==> config.mk <==
export PLATFORM = asap7
export DESIGN_NAME = ch_est_lsi_multi_ant
export DESIGN_NICKNAME = d
export VERILOG_FILES = /design/src/rtl/ch_est_lsi_multi_ant.sv
export SDC_FILE = /design/constraint.sdc
export NUM_CORES = 1
export LEC_CHECK = 0
export BUFFER_PORTS_ARGS = -buffer_cell BUFx2_ASAP7_75t_R
export CAP_MARGIN = 30
export CORE_ASPECT_RATIO = 1.2
export CORE_UTILIZATION = 45
export CORNER = BC
export CTS_BUF_LIST = BUFx16f_ASAP7_75t_R
export DETAILED_ROUTE_END_ITERATION = 16
export PLACE_DENSITY = 0.61
export SYNTH_ARGS = -nofsm -noshare
export SYNTH_HDL_FRONTEND = slang
export SYNTH_SLANG_ARGS = --single-unit
==> constraint.sdc <==
# times in ps, capacitances in fF
create_clock -name clk -period 2120 [get_ports clk]
set_input_delay 106 -clock clk [delete_from_list [all_inputs] [get_ports clk]]
set_output_delay 106 -clock clk [all_outputs]
set_load 2 [all_outputs]
==> src/rtl/ch_est_lsi_multi_ant.sv <==
// NB-IoT NRS channel estimator: per-lane LS at two pilots, optional time averaging,
// linear interpolation over 12 subcarriers streamed out with valid/ready.
module ch_est_lsi_multi_ant #(
  parameter int NUM_ANT   = 1,
  parameter int WIDTH_RX  = 16,
  parameter int OUT_WIDTH = 17,
  parameter int AVG_LOG2  = 2
) (
  input  logic                           clk,
  input  logic                           rst,
  input  logic                           flush,
  input  logic                           avg_mode,
  input  logic [2:0]                     v_shift,
  input  logic                           in_valid,
  output logic                           in_ready,
  input  logic [NUM_ANT*WIDTH_RX-1:0]    in_rx_r,
  input  logic [NUM_ANT*WIDTH_RX-1:0]    in_rx_i,
  input  logic [1:0]                     in_nrs,
  output logic                           out_valid,
  input  logic                           out_ready,
  output logic [3:0]                     out_sc,
  output logic                           out_last,
  output logic [NUM_ANT*OUT_WIDTH-1:0]   out_h_r,
  output logic [NUM_ANT*OUT_WIDTH-1:0]   out_h_i
);

  localparam int EW  = WIDTH_RX + 1;
  localparam int EW1 = EW + 1;
  localparam int EWX = EW + 10;
  localparam int AW  = EW + AVG_LOG2;
  localparam int SW  = (AVG_LOG2 > 0) ? AVG_LOG2 : 1;
  localparam logic [SW-1:0] SYM_LAST = SW'((1 << AVG_LOG2) - 1);

  typedef enum logic [1:0] {
    S_IDLE   = 2'd0,
    S_ACC    = 2'd1,
    S_EST    = 2'd2,
    S_INTERP = 2'd3
  } state_t;

  function automatic logic signed [EW-1:0] rx_ext(input logic [WIDTH_RX-1:0] x);
    rx_ext = EW'($signed(x));
  endfunction

  function automatic logic signed [EW-1:0] neg_sel(input logic neg, input logic signed [EW-1:0] x);
    neg_sel = neg ? -x : x;
  endfunction

  function automatic logic [7:0] interp_weight(input logic [3:0] d);
    case (d)
      4'd1:    interp_weight = 8'd43;
      4'd2:    interp_weight = 8'd85;
      4'd3:    interp_weight = 8'd128;
      4'd4:    interp_weight = 8'd171;
      4'd5:    interp_weight = 8'd213;
      default: interp_weight = 8'd0;
    endcase
  endfunction

  // Weights are k/6 in Q8; the floor shift keeps the result between E0 and E1.
  function automatic logic signed [OUT_WIDTH-1:0] interp_point(
    input logic signed [EW-1:0] e0,
    input logic signed [EW-1:0] e1,
    input logic [3:0]           k,
    input logic [2:0]           v
  );
    logic signed [EW1-1:0] diff;
    logic signed [EWX-1:0] wt_x;
    logic signed [EW-1:0]  res;
    diff = EW1'(e1) - EW1'(e0);
    wt_x = $signed({{(EW + 2){1'b0}}, interp_weight(k - {1'b0, v})});
    res  = EW'(EWX'(e0) + ((EWX'(diff) * wt_x) >>> 4'd8));
    if (k <= {1'b0, v}) begin
      interp_point = OUT_WIDTH'(e0);
    end else if (k >= ({1'b0, v} + 4'd6)) begin
      interp_point = OUT_WIDTH'(e1);
    end else begin
      interp_point = OUT_WIDTH'(res);
    end
  endfunction

  state_t                 state_q, state_d;
  logic                   pil_q, pil_d;
  logic [SW-1:0]          sym_q, sym_d;
  logic                   mode_q, mode_d;
  logic [2:0]             v_q, v_d;
  logic [3:0]             sc_q, sc_d;
  logic                   in_ready_q, in_ready_d;
  logic                   out_valid_q, out_valid_d;
  logic                   out_last_q, out_last_d;
  logic [NUM_ANT*OUT_WIDTH-1:0] out_h_r_q, out_h_r_d;
  logic [NUM_ANT*OUT_WIDTH-1:0] out_h_i_q, out_h_i_d;
  logic signed [AW-1:0]   acc_q [NUM_ANT][2][2];
  logic signed [AW-1:0]   acc_d [NUM_ANT][2][2];
  logic signed [EW-1:0]   e_q   [NUM_ANT][2][2];
  logic signed [EW-1:0]   e_d   [NUM_ANT][2][2];
  logic signed [EW-1:0]   ls_re_s [NUM_ANT];
  logic signed [EW-1:0]   ls_im_s [NUM_ANT];
  logic                   in_fire_s;
  logic                   last_sym_s;
  logic                   clear_s;
  logic [3:0]             load_k_s;
  logic [2:0]             v_mod_s;

  // Per-lane LS product rx*conj(nrs) with the 1/sqrt2 scale dropped.
  always_comb begin
    for (int n = 0; n < NUM_ANT; n++) begin
      ls_re_s[n] = neg_sel(in_nrs[1], rx_ext(in_rx_r[n*WIDTH_RX +: WIDTH_RX]))
                 + neg_sel(in_nrs[0], rx_ext(in_rx_i[n*WIDTH_RX +: WIDTH_RX]));
      ls_im_s[n] = neg_sel(in_nrs[1], rx_ext(in_rx_i[n*WIDTH_RX +: WIDTH_RX]))
                 - neg_sel(in_nrs[0], rx_ext(in_rx_r[n*WIDTH_RX +: WIDTH_RX]));
    end
  end

  // Frame FSM, accumulation, estimate latch and output stream.
  always_comb begin
    state_d     = state_q;
    pil_d       = pil_q;
    sym_d       = sym_q;
    mode_d      = mode_q;
    v_d         = v_q;
    sc_d        = sc_q;
    out_valid_d = out_valid_q;
    out_last_d  = out_last_q;
    out_h_r_d   = out_h_r_q;
    out_h_i_d   = out_h_i_q;
    acc_d       = acc_q;
    e_d         = e_q;
    clear_s     = flush;
    in_fire_s   = in_valid & in_ready_q & ((state_q == S_IDLE) | (state_q == S_ACC));
    last_sym_s  = ~mode_q | (sym_q == SYM_LAST);
    load_k_s    = out_valid_q ? (sc_q + 4'd1) : 4'd0;
    v_mod_s     = (v_shift >= 3'd6) ? (v_shift - 3'd6) : v_shift;

    case (state_q)
      S_IDLE, S_ACC: begin
        if (in_fire_s) begin
          if (state_q == S_IDLE) begin
            mode_d = avg_mode;
            v_d    = v_mod_s;
          end else begin
            mode_d = mode_q;
            v_d    = v_q;
          end
          for (int n = 0; n < NUM_ANT; n++) begin
            acc_d[n][pil_q][0] = acc_q[n][pil_q][0] + AW'(ls_re_s[n]);
            acc_d[n][pil_q][1] = acc_q[n][pil_q][1] + AW'(ls_im_s[n]);
          end
          if (pil_q) begin
            pil_d = 1'b0;
            if (last_sym_s) begin
              sym_d   = '0;
              state_d = S_EST;
            end else begin
              sym_d   = sym_q + SW'(1);
              state_d = S_ACC;
            end
          end else begin
            pil_d   = 1'b1;
            state_d = S_ACC;
          end
        end else begin
          state_d = state_q;
        end
      end
      S_EST: begin
        for (int n = 0; n < NUM_ANT; n++) begin
          for (int p = 0; p < 2; p++) begin
            for (int c = 0; c < 2; c++) begin
              e_d[n][p][c] = mode_q ? EW'(acc_q[n][p][c] >>> AVG_LOG2) : EW'(acc_q[n][p][c]);
            end
          end
        end
        state_d = S_INTERP;
      end
      S_INTERP: begin
        if (!out_valid_q || out_ready) begin
          if (out_valid_q && out_last_q) begin
            clear_s = 1'b1;
          end else begin
            out_valid_d = 1'b1;
            sc_d        = load_k_s;
            out_last_d  = (load_k_s == 4'd11);
            for (int n = 0; n < NUM_ANT; n++) begin
              out_h_r_d[n*OUT_WIDTH +: OUT_WIDTH] = interp_point(e_q[n][0][0], e_q[n][1][0], load_k_s, v_q);
              out_h_i_d[n*OUT_WIDTH +: OUT_WIDTH] = interp_point(e_q[n][0][1], e_q[n][1][1], load_k_s, v_q);
            end
          end
        end else begin
          state_d = state_q;
        end
      end
      default: begin
        state_d = S_IDLE;
      end
    endcase

    // Frame end and flush share one wipe; a sample presented with flush is lost here.
    if (clear_s) begin
      state_d     = S_IDLE;
      pil_d       = 1'b0;
      sym_d       = '0;
      mode_d      = 1'b0;
      v_d         = 3'd0;
      sc_d        = 4'd0;
      out_valid_d = 1'b0;
      out_last_d  = 1'b0;
      out_h_r_d   = '0;
      out_h_i_d   = '0;
      for (int n = 0; n < NUM_ANT; n++) begin
        for (int p = 0; p < 2; p++) begin
          for (int c = 0; c < 2; c++) begin
            acc_d[n][p][c] = '0;
            e_d[n][p][c]   = '0;
          end
        end
      end
    end else begin
      state_d = state_d;
    end

    in_ready_d = (state_d == S_IDLE) || (state_d == S_ACC);
  end

  // State and datapath registers.
  always_ff @(posedge clk or posedge rst) begin
    if (rst) begin
      state_q     <= S_IDLE;
      pil_q       <= 1'b0;
      sym_q       <= '0;
      mode_q      <= 1'b0;
      v_q         <= 3'd0;
      sc_q        <= 4'd0;
      in_ready_q  <= 1'b0;
      out_valid_q <= 1'b0;
      out_last_q  <= 1'b0;
      out_h_r_q   <= '0;
      out_h_i_q   <= '0;
      for (int n = 0; n < NUM_ANT; n++) begin
        for (int p = 0; p < 2; p++) begin
          for (int c = 0; c < 2; c++) begin
            acc_q[n][p][c] <= '0;
            e_q[n][p][c]   <= '0;
          end
        end
      end
    end else begin
      state_q     <= state_d;
      pil_q       <= pil_d;
      sym_q       <= sym_d;
      mode_q      <= mode_d;
      v_q         <= v_d;
      sc_q        <= sc_d;
      in_ready_q  <= in_ready_d;
      out_valid_q <= out_valid_d;
      out_last_q  <= out_last_d;
      out_h_r_q   <= out_h_r_d;
      out_h_i_q   <= out_h_i_d;
      acc_q       <= acc_d;
      e_q         <= e_d;
    end
  end

  assign in_ready  = in_ready_q;
  assign out_valid = out_valid_q;
  assign out_sc    = sc_q;
  assign out_last  = out_last_q;
  assign out_h_r   = out_h_r_q;
  assign out_h_i   = out_h_i_q;

endmodule
==> results of run 1 <==
-- sequential cells by signal (all words and copies together) (netlist names) --
| name | flops |
|---|---|
| out_sc | 4 |
| v_q | 3 |
| state_q | 2 |
| pil_q | 1 |
| sym_q | 2 |
| mode_q | 1 |
| out_valid | 1 |
| in_ready | 1 |
| acc_q | 76 |
| e_q | 68 |
| out_last | 1 |
| out_h_r | 17 |
| out_h_i | 17 |
-- kinds of logic after synthesis --
| kind of cell | share of synthesized area |
|---|---|
| buffers and inverters | 0.0797 |
| other | 0.000112 |
| AOI/OAI and AO/OA | 0.237 |
| adders and majority gates | 0.127 |
| DFF | 0.188 |
| and+or+nand+nor | 0.209 |
| xor gates and xnor gates | 0.158 |
-- cells in the final DEF (no fill, tap or decap), types with 13 or more instances in the layout --
cell / Yosys / routed
BUFx3: 4 / 14
NOR2x1: 141 / 141
XNOR2x2: 289 / 289
AND4x1: 19 / 19
AO22x1: 13 / 13
AOI21x1: 34 / 34
XOR2x2: 92 / 92
MAJx2: 122 / 122
OAI21x1: 28 / 28
AOI211x1: 18 / 18
AO21x1: 308 / 308
AND2x2: 221 / 221
INVx1: 410 / 411
OR3x1: 81 / 81
FAx1: 165 / 165
OR4x1: 28 / 28
BUFx16f: 0 / 18
NAND2x1: 232 / 231
OA21x2: 116 / 116
DFFASRHQNx1: 194 / 194
AND3x1: 102 / 102
OAI22x1: 38 / 38
BUFx2: 165 / 83
AO221x1: 17 / 17
OA211x2: 158 / 158
OR2x2: 61 / 61
AO32x1: 26 / 26
AO211x2: 13 / 13
TIEHIx1: 1 / 194
-- path summary, 6_finish.rpt --
kind,start,endpoint,slack [ps],cells after the start
setup / recovery,out_valid$_DFFE_PP0P_,out_h_r[15]$_DFFE_PP0P_,975,38
hold reg to reg,out_h_i[11]$_DFFE_PP0P_,out_h_i[11]$_DFFE_PP0P_,39,1
min in group asynchronous,rst,e_q[65]$_DFFE_PP0P_,59,2
hold / removal,out_h_i[11]$_DFFE_PP0P_,out_h_i[11]$_DFFE_PP0P_,39,1
max in group asynchronous,rst,acc_q[22]$_DFFE_PP0P_,1878,5
setup reg to reg,out_valid$_DFFE_PP0P_,out_h_r[15]$_DFFE_PP0P_,975,38
-- cell type report --
cell class	instances	share of cell area
multi-input combinational	2402	0.696
clock inverter	14	0.00617
tie	194	0.0206
sequential	194	0.179
inverter	410	0.0437
clock buffer	17	0.0133
timing repair buffer	102	0.0202
tap	298	0.0211
-- routing by layer --
metal  up-vias  wire [um]
M7           -          0
M6           0          0
M5           0        120
M4          92        637
M3        1303       4580
M2       16300       3370
M1       10400          -
-- critical path: cells and delay by family, from the launching register on --
family	cells	cell delay, ps
fa+ha+maj	8	334
compound gates	13	257
simple gates	9	210
buf+inv	6	165
flops	1	67
xor+xnor	2	63
-- power breakdown --
| group | total [mW] | switching (mW) | leakage [nW] | internal [mW] |
|---|---|---|---|---|
| Sequential | 0.140 | 0.0254 | 19.8 | 0.114 |
| Combinational | 1.68 | 0.862 | 250 | 0.819 |
| Clock | 0.142 | 0.0640 | 6.51 | 0.0779 |
| Total | 1.96 | 0.951 | 277 | 1.01 |
-- stage by stage --
stage	hold slack [ps]	setup WS (ps)
floorplan	36.9	1084
global placement	38.5	1012
detailed placement	38.5	992
CTS	38.7	988
global route	40.1	937
finish	39.0	975
==> results.sh, run 1 <==
export IMPL_post_route_period_util=0.540
export IMPL_cp_end_kind="register"
export IMPL_core_um2=862
export IMPL_clkSinkCount=194
export IMPL_die_area_um2=991
export IMPL_n_fill_cell=4616
export IMPL_final_cells=3631
export IMPL_power_density_nw_per_um2=4770
export IMPL_critical_path_max_stage_delay_ps=100
export IMPL_cts_buffer_depth=2
export IMPL_yosysWarnings=1
export IMPL_seq_area_um2=73.5
export IMPL_row_count=119
export IMPL_drive_gt1_frac=0.371
export IMPL_dr_first_iter_drc_count=674
export IMPL_hold_viol=0
export IMPL_drt_first_pass_iters=4
export IMPL_critPathKind="register to register"
export IMPL_grt_ovfl_total=0
export IMPL_hpwl_um=6950
export IMPL_num_antenna_cells=0
export IMPL_place_inst=3600
export IMPL_clk_latency_ps=55
export IMPL_ys_seq_area_frac=0.188
export IMPL_holdBufCountCts=0
export IMPL_busiest_layer="M2"
export IMPL_max_cap_viol_count=0
export IMPL_place_congestion=0.590
export IMPL_irDropWorstVdd_v=0.00187
export IMPL_clock_skew_ps=8.13
export IMPL_vias_per_cell=7.72
export IMPL_grt_use_m2=0.247
export IMPL_dr_total_vias=28000
export IMPL_setup_violations=0
export IMPL_syn_inst=3183
export IMPL_final_core_util=0.477
export IMPL_cts_tree="done"
export IMPL_total_power_mw=1.96
export IMPL_area_delta_synth_final_pct=5.18
export IMPL_cp_start_kind="register"
export IMPL_syn_avg_cell_area_um2=0.123
export IMPL_cp_max_fo=66
export IMPL_syn_cell_area_um2=391
export IMPL_arrival_ps=1179
export IMPL_grt_max_degree=118
export IMPL_wl_um=8710
export IMPL_wire_per_inst_um=2.40
export IMPL_ys_types=46
export IMPL_synth_top_area_share=0.188
export IMPL_gr_usage_m3=0.227
export IMPL_power_leakage_nw=277
export IMPL_crit_top_cell="FAx1"
export IMPL_cpMaxStageDelayCell="FAx1"
export IMPL_dpl_instance_area_um2=403
export IMPL_cts_buffers=17
export IMPL_io_buffer_count=83
export IMPL_cts_resized=0
export IMPL_grt_pass1_wl_um=13600
export IMPL_num_io_pins=84
export IMPL_design_area_um2=411
export IMPL_cts_setup_buffers=0
export IMPL_die_y_um=34.3
export IMPL_yosysMostFrequentCell="INVx1"
export IMPL_htreeDepth=4
export IMPL_clk_pin_slew_worst_paths_ps=13
export IMPL_worstMarginPinSlew_ps=279
export IMPL_relSlewSlack=0.129
export IMPL_status="completed"
export IMPL_async_flop_share=1.00
export IMPL_m4_usage=0.0194
export IMPL_multi_input_area_um2=286
export IMPL_setup_tns_ps=0
export IMPL_max_freq_mhz=874
export IMPL_synthTopCellsByCount="INVx1 (410), AO21x1 (308), XNOR2x2 (289)"
export IMPL_ant_nets=0
export IMPL_fin_crit_ps=1145
export IMPL_grt_total_usage=0.105
export IMPL_cts_root_buf="BUFx16f"
export IMPL_ys_flop_type="DFFASRHQNx1"
export IMPL_rsz0062_at_grt="no"
export IMPL_finalMaxSlewViolations=0
export IMPL_hp_class="register to register"
export IMPL_grt_pass1_vias=26100
export IMPL_die_x_um=28.9
export IMPL_start_util=0.454
export IMPL_synth_largest_area_cell="DFFASRHQNx1"
export IMPL_drc=0
export IMPL_ys_ff_latch=194
export IMPL_worst_endpoint_required_ps=2154
export IMPL_num_nets_final=3529
export IMPL_ys_top_cells_by_area="DFFASRHQNx1 (19%), XNOR2x2 (12%), FAx1 (8.6%)"
Note: power is estimated with default switching activity, not from simulation.
==> inputs of run 2 (changes only) <==
==> constraint.sdc (replaced) <==
# times in ps, capacitances in fF
create_clock -name clk -period 1060 [get_ports clk]
set_input_delay 53 -clock clk [delete_from_list [all_inputs] [get_ports clk]]
set_output_delay 53 -clock clk [all_outputs]
set_load 2 [all_outputs]
==> run 2 against run 1 <==
Sequential share of layout area about the same. Via count up 0.68%. First-iteration DRC count up 5.5%. Die area unchanged. Largest power group unchanged. Fmax up 13%. Non-clock buffer count up 20.
==> results.sh, run 2 (same netlist as run 1, synthesis figures left out) <==
export IMPL_finalMaxSlewViolations=0
export IMPL_largest_reg_flops=76
export IMPL_crit_top_cell="MAJx2"
export IMPL_cpMaxStageDelayCell="FAx1"
export IMPL_relSlewSlack=0.117
export IMPL_grt_pass1_wl_um=13700
export IMPL_die_x_um=28.9
export IMPL_hp_class="primary input to async pin"
export IMPL_vias_per_cell=7.73
export IMPL_holdBufCountCts=0
export IMPL_power_leakage_nw=278
export IMPL_arrival_ps=1055
export IMPL_wl_um=8680
export IMPL_cts_tree="done"
export IMPL_final_cell_mix="INVx1 (410), AO21x1 (308), XNOR2x2 (289)"
export IMPL_clk_latency_ps=53
export IMPL_cp_start_kind="register"
export IMPL_post_route_period_util=0.960
export IMPL_clkSinkCount=194
export IMPL_core_um2=862
export IMPL_die_y_um=34.3
export IMPL_drc=0
export IMPL_wl_m3_um=4570
export IMPL_cp_end_kind="register"
export IMPL_cp_max_fo=8
export IMPL_grt_pass1_vias=26200
export IMPL_power_density_nw_per_um2=9550
export IMPL_clock_skew_ps=8.78
export IMPL_io_buffer_count=83
export IMPL_biggestRegsByFlops="acc_q: 76 flops, e_q: 68 flops"
export IMPL_hold_viol=0
export IMPL_grt_max_degree=118
export IMPL_regMostFlops="acc_q"
export IMPL_dr_total_vias=28200
export IMPL_fin_crit_ps=1018
export IMPL_max_cap_viol_count=0
export IMPL_num_nets_final=3549
export IMPL_hpwl_um=6960
export IMPL_critPathKind="register to register"
export IMPL_dr_first_iter_drc_count=711
export IMPL_place_congestion=0.603
export IMPL_area_delta_synth_final_pct=5.47
export IMPL_rsz0062_at_grt="no"
export IMPL_cts_root_buf="BUFx16f"
export IMPL_dr_wl_m4_um=605
export IMPL_irDropWorstVdd_v=0.00330
export IMPL_max_freq_mhz=983
export IMPL_row_count=119
export IMPL_wire_per_inst_um=2.38
export IMPL_post_place_ws_ps=-1.26
export IMPL_critical_path_max_stage_delay_ps=64
export IMPL_grt_total_usage=0.105
export IMPL_start_util=0.454
export IMPL_total_power_mw=3.94
export IMPL_clk_pin_slew_worst_paths_ps=12
export IMPL_ant_nets=0
export IMPL_cts_buffers=17
export IMPL_num_io_pins=84
export IMPL_drive_gt1_frac=0.375
export IMPL_worst_endpoint_required_ps=1097
export IMPL_mostFrequentLayoutCell="INVx1"
export IMPL_htreeDepth=4
export IMPL_worstMarginPinSlew_ps=283
export IMPL_wl_m2_um=3430
export IMPL_setup_violations=0
export IMPL_finalWorstSetupSlack_ps=42.4
export IMPL_die_area_um2=991
export IMPL_num_antenna_cells=0
export IMPL_grt_ovfl_total=0
export IMPL_status="completed"
export IMPL_cts_buffer_depth=2
export IMPL_drt_first_pass_iters=4
run 2: cell types whose count changed in the layout (fill, tap and decap cells not counted), sizes merged:
cell | previous run | this run
BUF | 119 | 139
CKINVDC | 6 | 4
INV | 418 | 420
run 2: critical path: cells and delay by family (launching register included):
kind / cells / cell delay (ps)
adder cells (fa/ha/maj): 17 / 460
AND/OR/NAND/NOR: 8 / 168
XOR/XNOR: 5 / 145
buffers and inverters: 5 / 82
AO/OA/AOI/OAI: 4 / 81
flip-flops: 1 / 59
run 2: final timing paths:
check / endpoint / slack [ps] / from / cells past startpoint
setup reg to reg: out_h_r[16]$_DFFE_PP0P_ / 42 / e_q[19]$_DFFE_PP0P_ / 39
hold / removal: e_q[66]$_DFFE_PP0P_ / 15 / rst / 2
setup / recovery: out_h_r[16]$_DFFE_PP0P_ / 42 / e_q[19]$_DFFE_PP0P_ / 39
hold reg to reg: out_h_i[11]$_DFFE_PP0P_ / 39 / out_h_i[11]$_DFFE_PP0P_ / 1
max in group asynchronous: e_q[4]$_DFFE_PP0P_ / 902 / rst / 3
min in group clk: mode_q$_DFFE_PP0P_ / 26 / avg_mode / 2
run 2: area by class of cell:
type	instances	area, um2
tie	194	8.49
sequential	194	73.5
timing repair buffer	122	9.87
inverter	410	18.0
clock buffer	17	5.45
clock inverter	14	2.08
fill	4540	450
tap	298	8.69
multi-input combinational	2402	286
run 2: report_power, final:
part           internal (mW)  total, mW  switching, mW
Combinational           1.65       3.38           1.73
Clock                  0.156      0.284          0.129
Sequential             0.228      0.279         0.0502
run 2: timing repair:
item / in CTS / in global routing
setup buffers: 0 / 8
setup endpoints to repair: 0 / 11
gates resized for setup: 0 / 0
run 2: per-stage QoR:
step                hold slack, ps  area, um2  utilization  setup TNS (ps)  instances
finish                        15.1        412        0.478               0       3651
floorplan                     36.9        400            -               0       3376
global route                  14.0        412        0.478               0       3651
detailed placement            39.1        404        0.469           -1.26       3612
CTS                           7.80        412        0.478               0       3643
global placement              38.3        404        0.468               0       3611
run 2: metal layers:
layer  vias to the layer above  global-route usage  share of wire
M7                           -                   0              0
M6                           0                   0              0
M5                           0              0.0114         0.0088
M4                          77              0.0174          0.070
M3                        1296               0.226           0.53
M2                       16400               0.253           0.40
M1                       10400                   -              -
==> inputs of run 3 (changes only) <==
==> constraint.sdc (replaced) <==
# times in ps, capacitances in fF
create_clock -name clk -period 1223 [get_ports clk]
set_input_delay 61.15 -clock clk [delete_from_list [all_inputs] [get_ports clk]]
set_output_delay 61.15 -clock clk [all_outputs]
set_load 2 [all_outputs]
==> run 3 against run 2 <==
Sequential power is 14% lower. Utilization hardly changed. Largest power group unchanged. Routed wire length is 0.80% higher. Critical endpoint is now out_h_r[15]$_DFFE_PP0P_. Clock skew is 0.71 ps lower. Critical path depth is 1 lower. Global-route usage hardly changed. Via count hardly changed. Worst hold slack better by 7.4 ps. Non-clock buffer count is 16 lower. Power is 13% lower.
==> results.sh, run 3 (same netlist as run 1, synthesis figures left out) <==
export IMPL_arrival_ps=1159
export IMPL_wl_m3_um=4630
export IMPL_area_delta_synth_final_pct=5.40
export IMPL_cp_end_kind="register"
export IMPL_post_route_period_util=0.918
export IMPL_dr_first_iter_drc_count=743
export IMPL_cts_setup_buffers=0
export IMPL_status="completed"
export IMPL_clk_latency_ps=55
export IMPL_cts_buffers=17
export IMPL_top_layer_used="M5"
export IMPL_hpwl_um=6960
export IMPL_cp_max_fo=44
export IMPL_core_um2=862
export IMPL_grt_total_usage=0.105
export IMPL_grt_ovfl_total=0
export IMPL_drc=0
export IMPL_cp_startpoint="out_valid$_DFFE_PP0P_"
export IMPL_dr_wl_m4_um=699
export IMPL_die_area_um2=991
export IMPL_dr_total_vias=28200
export IMPL_vias_per_cell=7.76
export IMPL_die_x_um=28.9
export IMPL_hp_class="primary input to async pin"
export IMPL_reg2reg_from="out_valid$_DFFE_PP0P_"
export IMPL_die_y_um=34.3
export IMPL_irDropWorstVdd_v=0.00290
export IMPL_finalMaxSlewViolations=0
export IMPL_clock_skew_ps=8.07
export IMPL_setup_tns_ps=0
export IMPL_worst_r2r_endpoint="out_h_r[15]$_DFFE_PP0P_"
export IMPL_num_antenna_cells=0
export IMPL_worstMarginPinSlew_ps=246
export IMPL_setup_violations=0
export IMPL_grt_max_degree=118
export IMPL_cp_start_kind="register"
export IMPL_hold_viol=0
export IMPL_power_leakage_nw=278
export IMPL_rsz0062_at_grt="no"
export IMPL_drt_first_pass_iters=4
export IMPL_cts_resized=0
export IMPL_row_count=119
export IMPL_largest_reg_flops=76
export IMPL_biggestRegsByFlops="acc_q: 76 flops, e_q: 68 flops"
export IMPL_regMostFlops="acc_q"
export IMPL_crit_top_cell="FAx1"
export IMPL_clkSinkCount=194
export IMPL_total_power_mw=3.41
export IMPL_max_cap_viol_count=0
export IMPL_io_buffer_count=83
export IMPL_crit_family="adder cells"
export IMPL_grt_pass1_wl_um=13700
export IMPL_cts_buffer_depth=2
export IMPL_clk_pin_slew_worst_paths_ps=13
export IMPL_ant_nets=0
export IMPL_r2r_slack_ps=100
export IMPL_n_fill_cell=4555
export IMPL_critical_path_max_stage_delay_ps=101
export IMPL_place_congestion=0.597
export IMPL_cts_tree="done"
export IMPL_start_util=0.454
export IMPL_grt_pass1_vias=26100
export IMPL_crit_end="out_h_r[15]$_DFFE_PP0P_"
export IMPL_relSlewSlack=0.230
export IMPL_cts_root_buf="BUFx16f"
export IMPL_wl_um=8750
export IMPL_wire_per_inst_um=2.41
export IMPL_max_freq_mhz=890
export IMPL_drive_gt1_frac=0.372
export IMPL_final_cell_mix="INVx1 (409), AO21x1 (308), XNOR2x2 (289)"
export IMPL_num_io_pins=84
export IMPL_mostFrequentLayoutCell="INVx1"
export IMPL_design_area_um2=412
export IMPL_htreeDepth=4
export IMPL_power_density_nw_per_um2=8280
export IMPL_worst_endpoint_required_ps=1259
export IMPL_wl_m2_um=3310
export IMPL_crit_cells=38
export IMPL_fin_crit_ps=1123
export IMPL_crit_buf_inv=6
export IMPL_critPathKind="register to register"
export IMPL_worstRegToRegCells=38
export IMPL_cpMaxStageDelayCell="FAx1"
export IMPL_dpl_instance_area_um2=404
export IMPL_holdBufCountCts=0
export IMPL_num_nets_final=3533
==> run 3: changes by cell type in the layout (fill, tap and decap cells not counted), moves of 2 or more <==
cell / before / now
INVx5: 5 / 7
BUFx12f: 0 / 2
BUFx3: 35 / 15
CKINVDCx5p33: 3 / 0
CKINVDCx6p67: 0 / 2
CKINVDCx8: 1 / 3
==> run 3: layer usage <==
layer  track usage  vias up
M7               0        -
M6               0        0
M5          0.0128        0
M4          0.0206       99
M3           0.229     1465
M2           0.247    16300
M1               -    10400
==> run 3: worst min-delay path by stage <==
stage / slack, ps / endpoint / from
after floorplan: 37 / out_h_r[13]$_DFFE_PP0P_ / out_h_r[13]$_DFFE_PP0P_
after global placement: 39 / out_h_i[14]$_DFFE_PP0P_ / out_h_i[14]$_DFFE_PP0P_
after detailed placement: 39 / out_h_i[0]$_DFFE_PP0P_ / out_h_i[0]$_DFFE_PP0P_
after CTS: 11 / e_q[66]$_DFFE_PP0P_ / rst
after global routing: 20 / e_q[66]$_DFFE_PP0P_ / rst
final: 23 / e_q[32]$_DFFE_PP0P_ / rst
==> run 3: cell type report <==
cell class,instances,area (um2),area share
tie cells,194,8.49,0.0206
repair buffers,106,9.11,0.0221
inverters,410,18.0,0.0436
clock inverters,15,2.58,0.00626
well taps,298,8.69,0.0211
multi-input cells,2402,286,0.695
clock buffers,17,5.45,0.0132
flip-flops and latches,194,73.5,0.178
==> run 3: metrics by stage <==
step | instances | setup slack (ps) | utilization | hold slack, ps
after global routing | 3636 | 65.3 | 0.478 | 20.0
after CTS | 3636 | 124 | 0.478 | 11.1
final | 3636 | 100 | 0.478 | 22.6
after detailed placement | 3604 | 123 | 0.469 | 38.8
after global placement | 3600 | 144 | 0.467 | 38.6
after floorplan | 3376 | 187 | - | 36.9
==> run 3: report_power, final <==
| group | internal [mW] | switching [mW] |
|---|---|---|
| Clock | 0.138 | 0.117 |
| Sequential | 0.198 | 0.0427 |
| Combinational | 1.42 | 1.50 |
==> run 3: worst reg2reg max path: cells and delay by family (launching register included) <==
family          cells  stage delay [ps]
buf+inv             6              150
fa+ha+maj           8              336
xor+xnor            2               63
compound gates     13              271
flops               1               68
simple gates        9              220
